$ cat src/rtl/twowire_mem_ap.sv
// twowire_mem_ap: APB3 memory access port turning TAR/DRW accesses into single AHB-Lite transfers
// Optional sticky DRW error flag in CSW[12] when TWD_MEM_AP_STICKY_ERR_EN is defined.
module twowire_mem_ap #(
  parameter logic [31:0] IDR = 32'h00000001,
  parameter int W_PADDR = 8
) (
  input  logic               dck,
  input  logic               drst,
  input  logic               apb_psel,
  input  logic               apb_penable,
  input  logic               apb_pwrite,
  input  logic [W_PADDR-1:0] apb_paddr,
  input  logic [31:0]        apb_pwdata,
  output logic [31:0]        apb_prdata,
  output logic               apb_pready,
  output logic               apb_pslverr,
  output logic [31:0]        ahb_haddr,
  output logic [1:0]         ahb_htrans,
  output logic               ahb_hwrite,
  output logic [2:0]         ahb_hsize,
  output logic [31:0]        ahb_hwdata,
  input  logic [31:0]        ahb_hrdata,
  input  logic               ahb_hready,
  input  logic               ahb_hresp
);
  typedef enum logic [1:0] {IDLE, ADDR, DATA, DONE} state_t;
  state_t state_q, state_d;
  logic [1:0] idx;
  logic [1:0] csw_size;
  logic csw_inc;
  logic [31:0] tar_q;
  logic [31:0] rdata_q;
  logic resp_q;
  logic err_q;
  logic setup, access, misaligned, launch, busy;
  logic [31:0] csw_rd;
  logic unused_paddr;
  assign unused_paddr = ^apb_paddr[W_PADDR-1:2];
  assign idx = apb_paddr[1:0];
  assign setup = apb_psel & ~apb_penable;
  assign access = apb_psel & apb_penable;
  assign busy = state_q != IDLE;
  assign misaligned = (csw_size == 2'd3) | ((csw_size == 2'd1) & tar_q[0]) |
                      ((csw_size == 2'd2) & (tar_q[1:0] != 2'd0));
  assign launch = (state_q == IDLE) & setup & (idx == 2'd2) & ~misaligned & ~err_q;
  assign csw_rd = {19'd0, err_q, 3'd0, busy, 3'd0, csw_inc, 2'd0, csw_size};
  assign ahb_htrans = (state_q == ADDR) ? 2'b10 : 2'b00;
  always_ff @(posedge dck) begin
    if (drst) state_q <= IDLE;
    else state_q <= state_d;
  end
  always_comb begin
    state_d = state_q;
    case (state_q)
      IDLE: state_d = launch ? ADDR : IDLE;
      ADDR: state_d = ahb_hready ? DATA : ADDR;
      DATA: state_d = ahb_hready ? DONE : DATA;
      default: state_d = IDLE;
    endcase
  end
  // A DRW access phase seen while IDLE is one that was refused at setup.
  always_comb begin
    apb_pready = 1'b0;
    apb_pslverr = 1'b0;
    apb_prdata = 32'd0;
    if (access) begin
      if (idx != 2'd2) begin
        apb_pready = 1'b1;
        apb_prdata = (idx == 2'd0) ? csw_rd : (idx == 2'd1) ? tar_q : IDR;
      end else if (state_q == IDLE) begin
        apb_pready = 1'b1;
        apb_pslverr = 1'b1;
      end else if (state_q == DONE) begin
        apb_pready = 1'b1;
        apb_pslverr = resp_q;
        apb_prdata = rdata_q;
      end
    end
  end
  always_ff @(posedge dck) begin
    if (drst) begin
      csw_size <= 2'd0;
      csw_inc <= 1'b0;
      tar_q <= 32'd0;
      rdata_q <= 32'd0;
      resp_q <= 1'b0;
      ahb_haddr <= 32'd0;
      ahb_hsize <= 3'd0;
      ahb_hwrite <= 1'b0;
      ahb_hwdata <= 32'd0;
    end else begin
      if (access & apb_pwrite & (idx == 2'd0)) begin
        csw_size <= apb_pwdata[1:0];
        csw_inc <= apb_pwdata[4];
      end
      if (access & apb_pwrite & (idx == 2'd1)) tar_q <= apb_pwdata;
      else if ((state_q == DONE) & ~resp_q & csw_inc) tar_q <= tar_q + (32'd1 << csw_size);
      if (launch) begin
        ahb_haddr <= tar_q;
        ahb_hsize <= {1'b0, csw_size};
        ahb_hwrite <= apb_pwrite;
        ahb_hwdata <= apb_pwdata;
      end
      if ((state_q == DATA) & ahb_hready) begin
        rdata_q <= ahb_hwrite ? 32'd0 : ahb_hrdata;
        resp_q <= ahb_hresp;
      end
    end
  end
`ifdef TWD_MEM_AP_STICKY_ERR_EN
  // Set wins over a simultaneous write-one-to-clear.
  always_ff @(posedge dck) begin
    if (drst) err_q <= 1'b0;
    else if (access & (idx == 2'd2) & ((state_q == IDLE) | ((state_q == DONE) & resp_q))) err_q <= 1'b1;
    else if (access & apb_pwrite & (idx == 2'd0) & apb_pwdata[12]) err_q <= 1'b0;
  end
`else
  assign err_q = 1'b0;
`endif
endmodule

$ cat config.mk
export PLATFORM = asap7
export DESIGN_NAME = twowire_mem_ap
export DESIGN_NICKNAME = d
export VERILOG_FILES = /design/src/rtl/twowire_mem_ap.sv
export SDC_FILE = /design/constraint.sdc
export NUM_CORES = 1
export LEC_CHECK = 0
export ABC_AREA = 1
export BUFFER_PORTS_ARGS = -buffer_cell BUFx2_ASAP7_75t_R
export CORE_UTILIZATION = 50
export CORNER = TC
export CTS_BUF_LIST = BUFx8_ASAP7_75t_R
export DETAILED_ROUTE_END_ITERATION = 8
export GPL_TIMING_DRIVEN = 1
export PLACE_DENSITY_LB_ADDON = 0.15
export SLEW_MARGIN = 20
export SYNTH_ARGS = -nofsm -noshare
export SYNTH_HDL_FRONTEND = slang
export SYNTH_SLANG_ARGS = --single-unit
$ cat constraint.sdc
# times in ps, capacitances in fF
create_clock -name dck -period 530 [get_ports dck]
set_input_delay 26.5 -clock dck [delete_from_list [all_inputs] [get_ports dck]]
set_output_delay 26.5 -clock dck [all_outputs]
set_load 3 [all_outputs]
==> impl_results.md, run 1 <==
- Outcome: complete, no violations
- Adder-cell share of the synthesized area: 0%
- Routed length on M2: a little over 1000 um
- Filler cell count: roughly 1300
- M4 wire length: 271 um
- Routability cong.: 0.552
- Post-synthesis cell area: around 110 um^2
- Clock power frac: around two fifths
- Logic pwr share: a little over a tenth
- Slowest cell delay on critical path: ~86 ps
- First-pass GRT wire length: around 4000 um
- Largest family of logic cells by synthesized area: compound AO/OA/AOI/OAI gates
- Hold Path Class: in -> reg
- WP data arrival: ~360 ps
- # DRC: 0
- Setup Fix Bufs, Post-CTS: 0
- Cells after Synth: around 900
- DR iter-0 viols: approximately 200
- Pwr per Cell Area: a little over 5000 mW/mm^2
- Fin. Hold Viols: 0
- Initial core utilization: 50.9%
- Core area: 215 um^2
- Xor/xnor cell area share of the yosys netlist: 1.49%
- Switching portion of total power: about 27%
- Post-Syn Area per Cell: around 0.12 um^2
- Final Instance Area: roughly 130 um^2
- IO Pins: 183
- Asr flop ratio synth: 0%
- Max-Cap Viols: 0
- CP cell instances: INVx1 > NAND2x1 > INVx1 > AO32x1 > OA21x2 > BUFx2
- Placed cell areas: between 100 and 150 um^2
- Synth cell types: 38
- Slowest stage cell, crit path: INVx1
- Final hold slack: about 4 ps
- Flop pwr share: about half
- Psw: ~180 uW
- Via count: about 8500
- Skew-Pair Late Insertion Delay: 63 ps
- Yosys warns: 1
- Clk_skew: approximately 4.2 ps
- # rows: 54
- Worst slack at placement: roughly 120 ps
- Leading area contributor after synthesis: DFFHQNx1
- Synth Flop Type: DFFHQNx1
- CP most frequent cell: INVx1
- Post-synthesis simple-gate area fraction: roughly a fifth
- VDD IR-drop max: ~1.7 mV
- Via/cell ratio: 7.05
- Area contributors post-synth: DFFHQNx1 (36%), OA211x2 (11%), NAND2x1 (7.3%)
- Top-count cell post-synth: INVx1
- Die H: approximately 17 um
- Drt total wl: ~2500 um
- H-tree levels: 4
- Setup crit start kind: flip-flop
- WP data required: between 500 and 600 ps
- Die W: approximately 17 um
- CP max FO: 30
- Post-DP HPWL: between 1500 and 2000 um
- Full die area: between 200 and 300 um^2
- Cts bufs inserted: 17
- Wire per inst: around 2.1 um
- Inserted Diodes: 0
- Crit end category: output port
- RSZ-0062 raised after global routing: no
- Synth cell count leaders: INVx1 (164), DFFHQNx1 (137), OA211x2 (104), NAND2x1 (91), BUFx2 (52)
- Worst slew pin tran: about 180 ps
- Fmax: roughly 2600 MHz
- Internal power: between 400 and 500 uW
- CTS clock-pin slew for the worst setup and hold paths: roughly 18 ps
- # nets final: between 1000 and 1500
- Buffers on Ports: between 150 and 200
- CTS Sinks: 137
- Clock root buffer: BUFx8
- Pin count of the biggest net entering global routing: slightly above 100
- Lkg Pwr: about 0.13 uW
- Vias in the first global route: 7758
- Total grt overflow: 0
- WL M3: around 1100 um
- Utilization after layout: between 50% and 60%
- Post-synthesis compound-gate area fraction: just under 30%
- Share of cells above drive strength 1: 41.9%
- Critical path class: reg -> out
- Pins Over Slew Limit: 0
- Top-area cell type share of the netlist area: 36.5%
- Setup TNS: 0 ps
- Final ANT Viol Nets: 0
- CTS tree: built
- Min Tclk post-route: 389 ps
- Sequential share of the synthesized area: 36.5%
- P&R area growth vs syn: 17.3%
- Router iterations before antenna repair: 6
- Setup WS post-layout: roughly 140 ps
- Setup violations, final: 0
- Final period util: 73.4%
- #FFs+latches synth: around 140
- Buffer levels on the longest clock path: 2
- Worst slew margin: a little over two fifths
- GRT Overall Usage: between 10% and 20%
per-stage QoR:
stage	cells	total power, uW
final	1200	652
after global routing	1200	666
after CTS	1195	654
after detailed placement	1129	398
after global placement	1129	398
after floorplan	902	379
cells by family after synthesis:
logic type / Yosys count
and+or+nand+nor: 236
other: 1
buffers and inverters: 234
AOI/OAI and AO/OA: 283
xor gates and xnor gates: 10
DFF: 137
flip-flops by register name (all words and copies together), names as in the netlist:
name        flops
csw_inc         1
ahb_hwdata     32
state_q         2
resp_q          1
csw_size        2
ahb_haddr      32
ahb_hwrite      1
ahb_hsize       2
rdata_q        32
tar_q          32
worst max-delay path: cells and delay by family, from the launching register on:
family / cells / cell delay (ps)
flip-flops: 1 / 64
AND/OR/NAND/NOR: 1 / 21
buffers and inverters: 3 / 140
AO/OA/AOI/OAI: 2 / 72
power groups by stage:
stage	clock network, uW	registers, uW	logic (uW)
global route	270	323	72.9
detailed placement	0	335	63.7
global placement	0	335	63.6
CTS	262	324	68.3
finish	260	323	69.3
floorplan	0	333	45.4
layer usage:
layer | share of wire [%] | up-vias | track usage [%]
M7 | 0 | - | 0
M6 | 0 | 0 | 0
M5 | 3.5 | 0 | 3.24
M4 | 11 | 114 | 3.70
M3 | 45 | 499 | 20.4
M2 | 40 | 4483 | 26.3
M1 | - | 3362 | -
final timing paths:
path | startpoint | endpoint | slack (ps) | cells after the start
hold reg to reg | tar_q[26] | tar_q[26] | 70 | 2
setup reg to reg | csw_size[0] | tar_q[9] | 151 | 11
hold / removal | apb_pwdata[20] | tar_q[20] | 4 | 4
setup / recovery | state_q[0] | apb_prdata[8] | 141 | 6
layout by cell type, fill, tap and decap left out, types with 18 or more instances in the layout:
master and n:
AND2x2 45, AND3x1 28, AO21x1 42, AO32x1 29, AOI21x1 38, BUFx2 210
BUFx8 18, DFFHQNx1 137, INVx1 163, NAND2x1 91, NOR2x1 28, OA211x2 104
OA21x2 27, OAI21x1 19
area by class of cell:
type / instances / area (um^2) / area share [%]
well taps: 108 / 3.15 / 2.45
repair buffers: 223 / 16.9 / 13.2
flip-flops and latches: 137 / 39.9 / 31.1
clock buffers: 18 / 3.15 / 2.45
clock inverters: 13 / 1.20 / 0.931
inverters: 170 / 7.61 / 5.93
tie cells: 2 / 0.0875 / 0.0681
multi-input cells: 529 / 56.3 / 43.9
repair_timing:
action	CTS	global route
endpoints found under the setup margin	0	0
hold endpoints to repair	60	1
gates resized for setup	0	0
hold buffers	35	1
(Power assumes the default switching activity.)
==> run 2, diff against run 1 <==
- clock period: 530 -> 370 ps (I/O delays scaled with it)
==> impl_results.md, run 2 (synthesis results as in run 1) <==
- Share of cells above drive strength 1: 43.7% (+1.7 points)
- Post-Layout Cell Count: 1235 (+2.9%)
- Final Instance Area: 131 um^2 (+2.4%)
- # rows: 54 (unchanged)
- Worst path bufs/invs: 2 (-1)
- Pins Over Slew Limit: 0 (unchanged)
- Flop pwr share: 49.8% (+0.2 points)
- Setup violations, final: 16 (+16)
- Die W: 16.8 um (unchanged)
- Die H: 16.8 um (unchanged)
- Post-DP HPWL: 1880 um (+3.5%)
- Worst slew pin tran: 178 ps (-3.22 ps)
- Min Tclk post-route: between 300 and 400 ps
- Buffers on Ports: 174 (unchanged)
- Fmax: 2640 MHz
- Via/cell ratio: 7.04 (about the same)
- Slowest cell delay on critical path: 90 ps (+4 ps)
- Max-Cap Viols: 0 (unchanged)
- IO Pins: 183 (unchanged)
- Clock power frac: 38.8% (-1.0 points)
- Internal power: 692 uW (+45%)
- WP data arrival: 427 ps (+64 ps)
- CTS Sinks: 137 (unchanged)
- RSZ-0062 raised after global routing: no
- First-pass GRT wire length: 4000 um (+1.2%)
- CP cell instances: INVx3 > OA21x2 > AO21x1 > OR3x1 > BUFx24 > NAND2x1 > OA211x2
- Cts bufs inserted: 17 (unchanged)
- Pin count of the biggest net entering global routing: 71 (-30%)
- Final period util: 102%
- CTS tree: built
- Lkg Pwr: 0.132 uW (+3.8%)
- Setup crit start kind: flip-flop
- CP max FO: 67 (+120%)
- Placed instance count: 1146 (+1.5%)
- Inserted Diodes: 0 (unchanged)
- Pwr per Cell Area: 7080 mW/mm^2 (+39%)
- DR iter-0 viols: 192 (-3.0%)
- Logic pwr share: 11.4% (+0.8 points)
- Switching portion of total power: 25.6% (-1.2 points)
- Clk_skew: 6.67 ps (+2.50 ps)
- P&R area growth vs syn: 20.1%
- GRT Overall Usage: 11.0% (+0.038 points)
- Initial core utilization: 50.9% (unchanged)
- Placed cell areas: 123 um^2 (+1.8%)
- VDD IR-drop max: 2.77 mV (+61%)
- Cell family with most CP delay: flip-flops
- Psw: 239 uW (+36%)
- Slowest stage cell, crit path: DFFHQNx1
- Core area: 215 um^2 (unchanged)
- Skew-Pair Late Insertion Delay: 65 ps (about the same)
- Crit end category: flip-flop
- Router iterations before antenna repair: 3 (-3)
- Outcome: complete, but fails checks
- Fin. Hold Viols: 0 (unchanged)
- Full die area: 282 um^2 (unchanged)
- # DRC: 0 (unchanged)
- Wire per inst: 2.07 um (-1.7%)
- WP data required: 419 ps (-85 ps)
- H-tree levels: 4 (unchanged)
- Buffer levels on the longest clock path: 2 (unchanged)
- Via count: 8697 (+2.8%)
- # nets final: 1193 (+2.9%)
- Clock root buffer: BUFx8
- Failing checks: setup timing
- Final hold slack: 2.41 ps (-1.51 ps)
- Final ANT Viol Nets: 0 (unchanged)
- Total grt overflow: 0 (unchanged)
- CTS clock-pin slew for the worst setup and hold paths: 16 ps (-2 ps)
- Drt total wl: 2560 um (+1.1%)
- Vias in the first global route: 8019 (+3.4%)
- Routability cong.: 0.549 (-0.62%)
- Worst slew margin: 44.3% (+1.0 points)
- Setup WS post-layout: -8.30 ps (-149 ps)
- Leading cell types in the layout, fill and taps excluded: BUFx2 (231), INVx1 (164), DFFHQNx1 (137)
- Most common cell after layout, fill and taps aside: BUFx2
- Critical path class: reg -> reg
- Hold Path Class: in -> reg
## run 2: cell types whose count changed in the layout (fill, tap and decap cells not counted), moves of 3 or more
cell	delta
INVx6	-3
BUFx2	+21
INVx3	-3
INVx2	+5
BUFx3	+11
## run 2: worst paths after layout
path,from,cells after the start,slack [ps],to
setup / recovery,csw_size[0],7,-8,ahb_hwdata[22]
hold reg to reg,tar_q[26],2,69,tar_q[26]
setup reg to reg,csw_size[0],7,-8,ahb_hwdata[22]
hold / removal,apb_pwdata[4],4,2,tar_q[4]
## run 2: layout make-up
cell class / instances / area, um^2
Inverter: 170 / 7.63
Clock buffer: 19 / 3.32
Clock inverter: 13 / 0.962
Timing Repair Buffer: 257 / 20.0
Tie cell: 2 / 0.0875
Multi-Input combinational cell: 529 / 56.3
Fill cell: 1250 / 83.5
Tap cell: 108 / 3.15
Sequential cell: 137 / 39.9
## run 2: worst register-to-register path, stage delays in order, from the launching register on
cell	delay [ps]
DFFHQNx1	90
INVx3	26
OA21x2	30
AO21x1	23
OR3x1	40
BUFx24	35
NAND2x1	87
OA211x2	32
## run 2: per-stage QoR
step	setup TNS (ps)	total power [uW]	util, %	setup WS [ps]
global route	0	951	61.1	0.519
detailed placement	0	574	57.2	20.9
floorplan	0	542	-	62.0
global placement	0	574	57.2	23.9
finish	-90.2	931	61.1	-8.30
CTS	0	933	61.0	1.37
## run 2: what timing repair did
| action | in CTS | in global routing |
|---|---|---|
| resized for setup | 0 | 1 |
| hold buffers | 53 | 4 |
| setup endpoints to repair | 0 | 19 |
| setup buffers | 0 | 0 |
| endpoints found under the hold margin | 69 | 4 |
## run 2: power by group through the flow
stage | Combinational [uW] | Sequential, uW | Clock (uW)
2_1_floorplan | 65.0 | 477 | 0
4_1_cts | 105 | 464 | 364
6_report | 106 | 464 | 362
3_3_place_gp | 95.3 | 479 | 0
3_5_place_dp | 95.5 | 478 | 0
5_1_grt | 111 | 464 | 377
## run 2: layer usage
metal	global-route usage (%)	up-vias	routed length, um
M6	0	0	0
M3	21.1	499	1180
M2	26.1	4658	1050
M7	0	-	0
M5	2.82	0	88
M1	-	3432	-
M4	3.64	108	243
==> run 3, diff against run 2 <==
- BUFFER_PORTS_ARGS: -buffer_cell BUFx2_ASAP7_75t_R -> -buffer_cell BUFx4_ASAP7_75t_R
- CORE_UTILIZATION: 50 -> 35
==> impl_results.md, run 3 (synthesis results as in run 1) <==
- Reg-to-reg slack, setup: 9 ps (+17 ps)
- Pin count of the biggest net entering global routing: 71 (unchanged)
- H-tree levels: 4 (unchanged)
- Setup TNS: 0 ps (+90.2 ps)
- Lkg Pwr: 0.142 uW (+7.7%)
- Pins Over Slew Limit: 0 (unchanged)
- Routability cong.: 0.563 (+2.6%)
- Fin. Hold Viols: 0 (unchanged)
- CTS tree: built
- Final period util: 97.7% (-4.5 points)
- Post-DP HPWL: 2050 um (+9.3%)
- First-pass GRT wire length: 4310 um (+7.6%)
- IO Pins: 183 (unchanged)
- Filler cell count: 1706 (+36%)
- Buffer levels on the longest clock path: 2 (unchanged)
- P&R area growth vs syn: 23.7%
- Share of cells above drive strength 1: 42.8% (-0.81 points)
- Leading cell types in the layout, fill and taps excluded: BUFx4 (174), INVx1 (164), DFFHQNx1 (137)
- Setup crit start kind: flip-flop
- Hold Path Class: in -> reg
- Critical path class: reg -> reg
- M4 wire length: 247 um (+1.6%)
- RSZ-0062 raised after global routing: no
- Router iterations before antenna repair: 4 (+1)
- Cts bufs inserted: 17 (unchanged)
- # nets final: 1177 (-1.3%)
- Setup violations, final: 0 (-16)
- Die H: 19.7 um (+17%)
- Slowest stage cell, crit path: DFFHQNx1
- Initial core utilization: 35.3% (-16 points)
- Fmax: 2770 MHz (+4.7%)
- Slowest cell delay on critical path: 50 ps (-40 ps)
- Wire per inst: 2.26 um (+8.9%)
- WP data arrival: 412 ps (-15 ps)
- Total grt overflow: 0 (unchanged)
- WP data required: 421 ps (+2 ps)
- Outcome: complete, no violations
- Worst slew pin tran: 198 ps (+20.1 ps)
- DR iter-0 viols: 203 (+5.7%)
- Routed length on M2: 1200 um (+14%)
- CP cell instances: BUFx3 > INVx3 > OA21x2 > AO21x1 > OR3x1 > BUFx6f > NAND2x1 > OA211x2
- VDD IR-drop max: 2.36 mV (-15%)
- GRT Overall Usage: 8.89% (-2.1 points)
- Skew-Pair Late Insertion Delay: 64 ps (about the same)
- Drt total wl: 2800 um (+9.5%)
- CTS clock-pin slew for the worst setup and hold paths: 18 ps (+2 ps)
- CP max FO: 70 (+4.5%)
- Final ANT Viol Nets: 0 (unchanged)
- Via/cell ratio: 6.89 (-2.1%)
- Inserted Diodes: 0 (unchanged)
- # DRC: 0 (unchanged)
- Max-Cap Viols: 0 (unchanged)
- CTS Sinks: 137 (unchanged)
- Vias in the first global route: 8014 (-0.062%)
- Full die area: 387 um^2 (+37%)
- Via count: 8556 (-1.6%)
- Worst slew margin: 38.1% (-6.3 points)
- Buffers on Ports: 174 (unchanged)
- Crit end category: flip-flop
- Clk_skew: 4.66 ps (-2.01 ps)
- Min Tclk post-route: 361 ps (-16.8 ps)
- Clock root buffer: BUFx8
- Die W: 19.7 um (+17%)
- WL M3: 1250 um (+6.4%)
- # rows: 65 (+20%)
- Most common cell after layout, fill and taps aside: BUFx4
- Pwr per Cell Area: 6960 mW/mm^2 (-1.7%)
- Core area: 310 um^2 (+44%)
- Overall Power: 943 uW (+1.3%)
==> run 3: changes by cell type in the layout (fill, tap and decap cells not counted), moves of 2 or more <==
cell    delta
BUFx2    -187
BUFx3      +2
BUFx4    +174
BUFx6f     -3
BUFx8      -2
INVx2      -3
INVx4      +4
INVx5      -4
INVx6      +3
==> run 3: stage by stage <==
stage,cell area (um^2),setup slack (ps),utilization (%),hold slack [ps],instances
final,135,8.52,43.7,1.86,1241
after global routing,135,0.122,43.7,1.18,1241
after floorplan,110,62.0,-,25.6,902
after detailed placement,128,26.6,41.2,54.2,1165
after global placement,128,31.2,41.2,53.9,1165
after CTS,135,14.0,43.7,0.0560,1241
==> run 3: area by class of cell <==
cell class	count	area [um^2]	share of cell area, %
Sequential cell	137	39.9	29.5
Clock inverter	15	1.47	1.09
Timing Repair Buffer	241	23.2	17.1
Tie cell	2	0.0875	0.0646
Clock buffer	17	2.97	2.20
Tap cell	130	3.79	2.80
Inverter	170	7.63	5.63
Multi-Input combinational cell	529	56.3	41.6
==> run 3: path summary, 6_finish.rpt <==
check              startpoint        endpoint  cells after the start
setup / recovery  csw_size[0]  ahb_hwdata[16]                      8
hold / removal           drst      state_q[0]                      2
setup reg to reg  csw_size[0]  ahb_hwdata[16]                      8
hold reg to reg     tar_q[26]       tar_q[26]                      2
==> run 3: repair_timing <==
item                                   CTS  global route
endpoints found under the hold margin   63             0
setup buffers                            0             0
hold buffers                            44             0
setup endpoints to repair                2             0
resized for setup                        1             0
==> run 3: power by group <==
group	internal [uW]	switching, uW	leakage, uW
Combinational	59.0	55.3	0.106
Clock	174	192	0.00551
Sequential	455	7.39	0.0301
Total	688	255	0.142
==> run 3: routing by layer <==
layer | track usage (%) | up-vias | part of all wire, %
M7 | 0 | - | 0
M6 | 0 | 0 | 0
M5 | 2.33 | 0 | 3.6
M4 | 3.32 | 112 | 8.8
M3 | 16.7 | 441 | 45
M2 | 21.1 | 4602 | 43
M1 | - | 3401 | -
==> run 3: worst max-delay path: cells and delay by family (launching register included) <==
kind                   cells  cell delay [ps]
AO/OA/AOI/OAI              3               83
AND/OR/NAND/NOR            2               70
flip-flops                 1               50
buffers and inverters      3               87
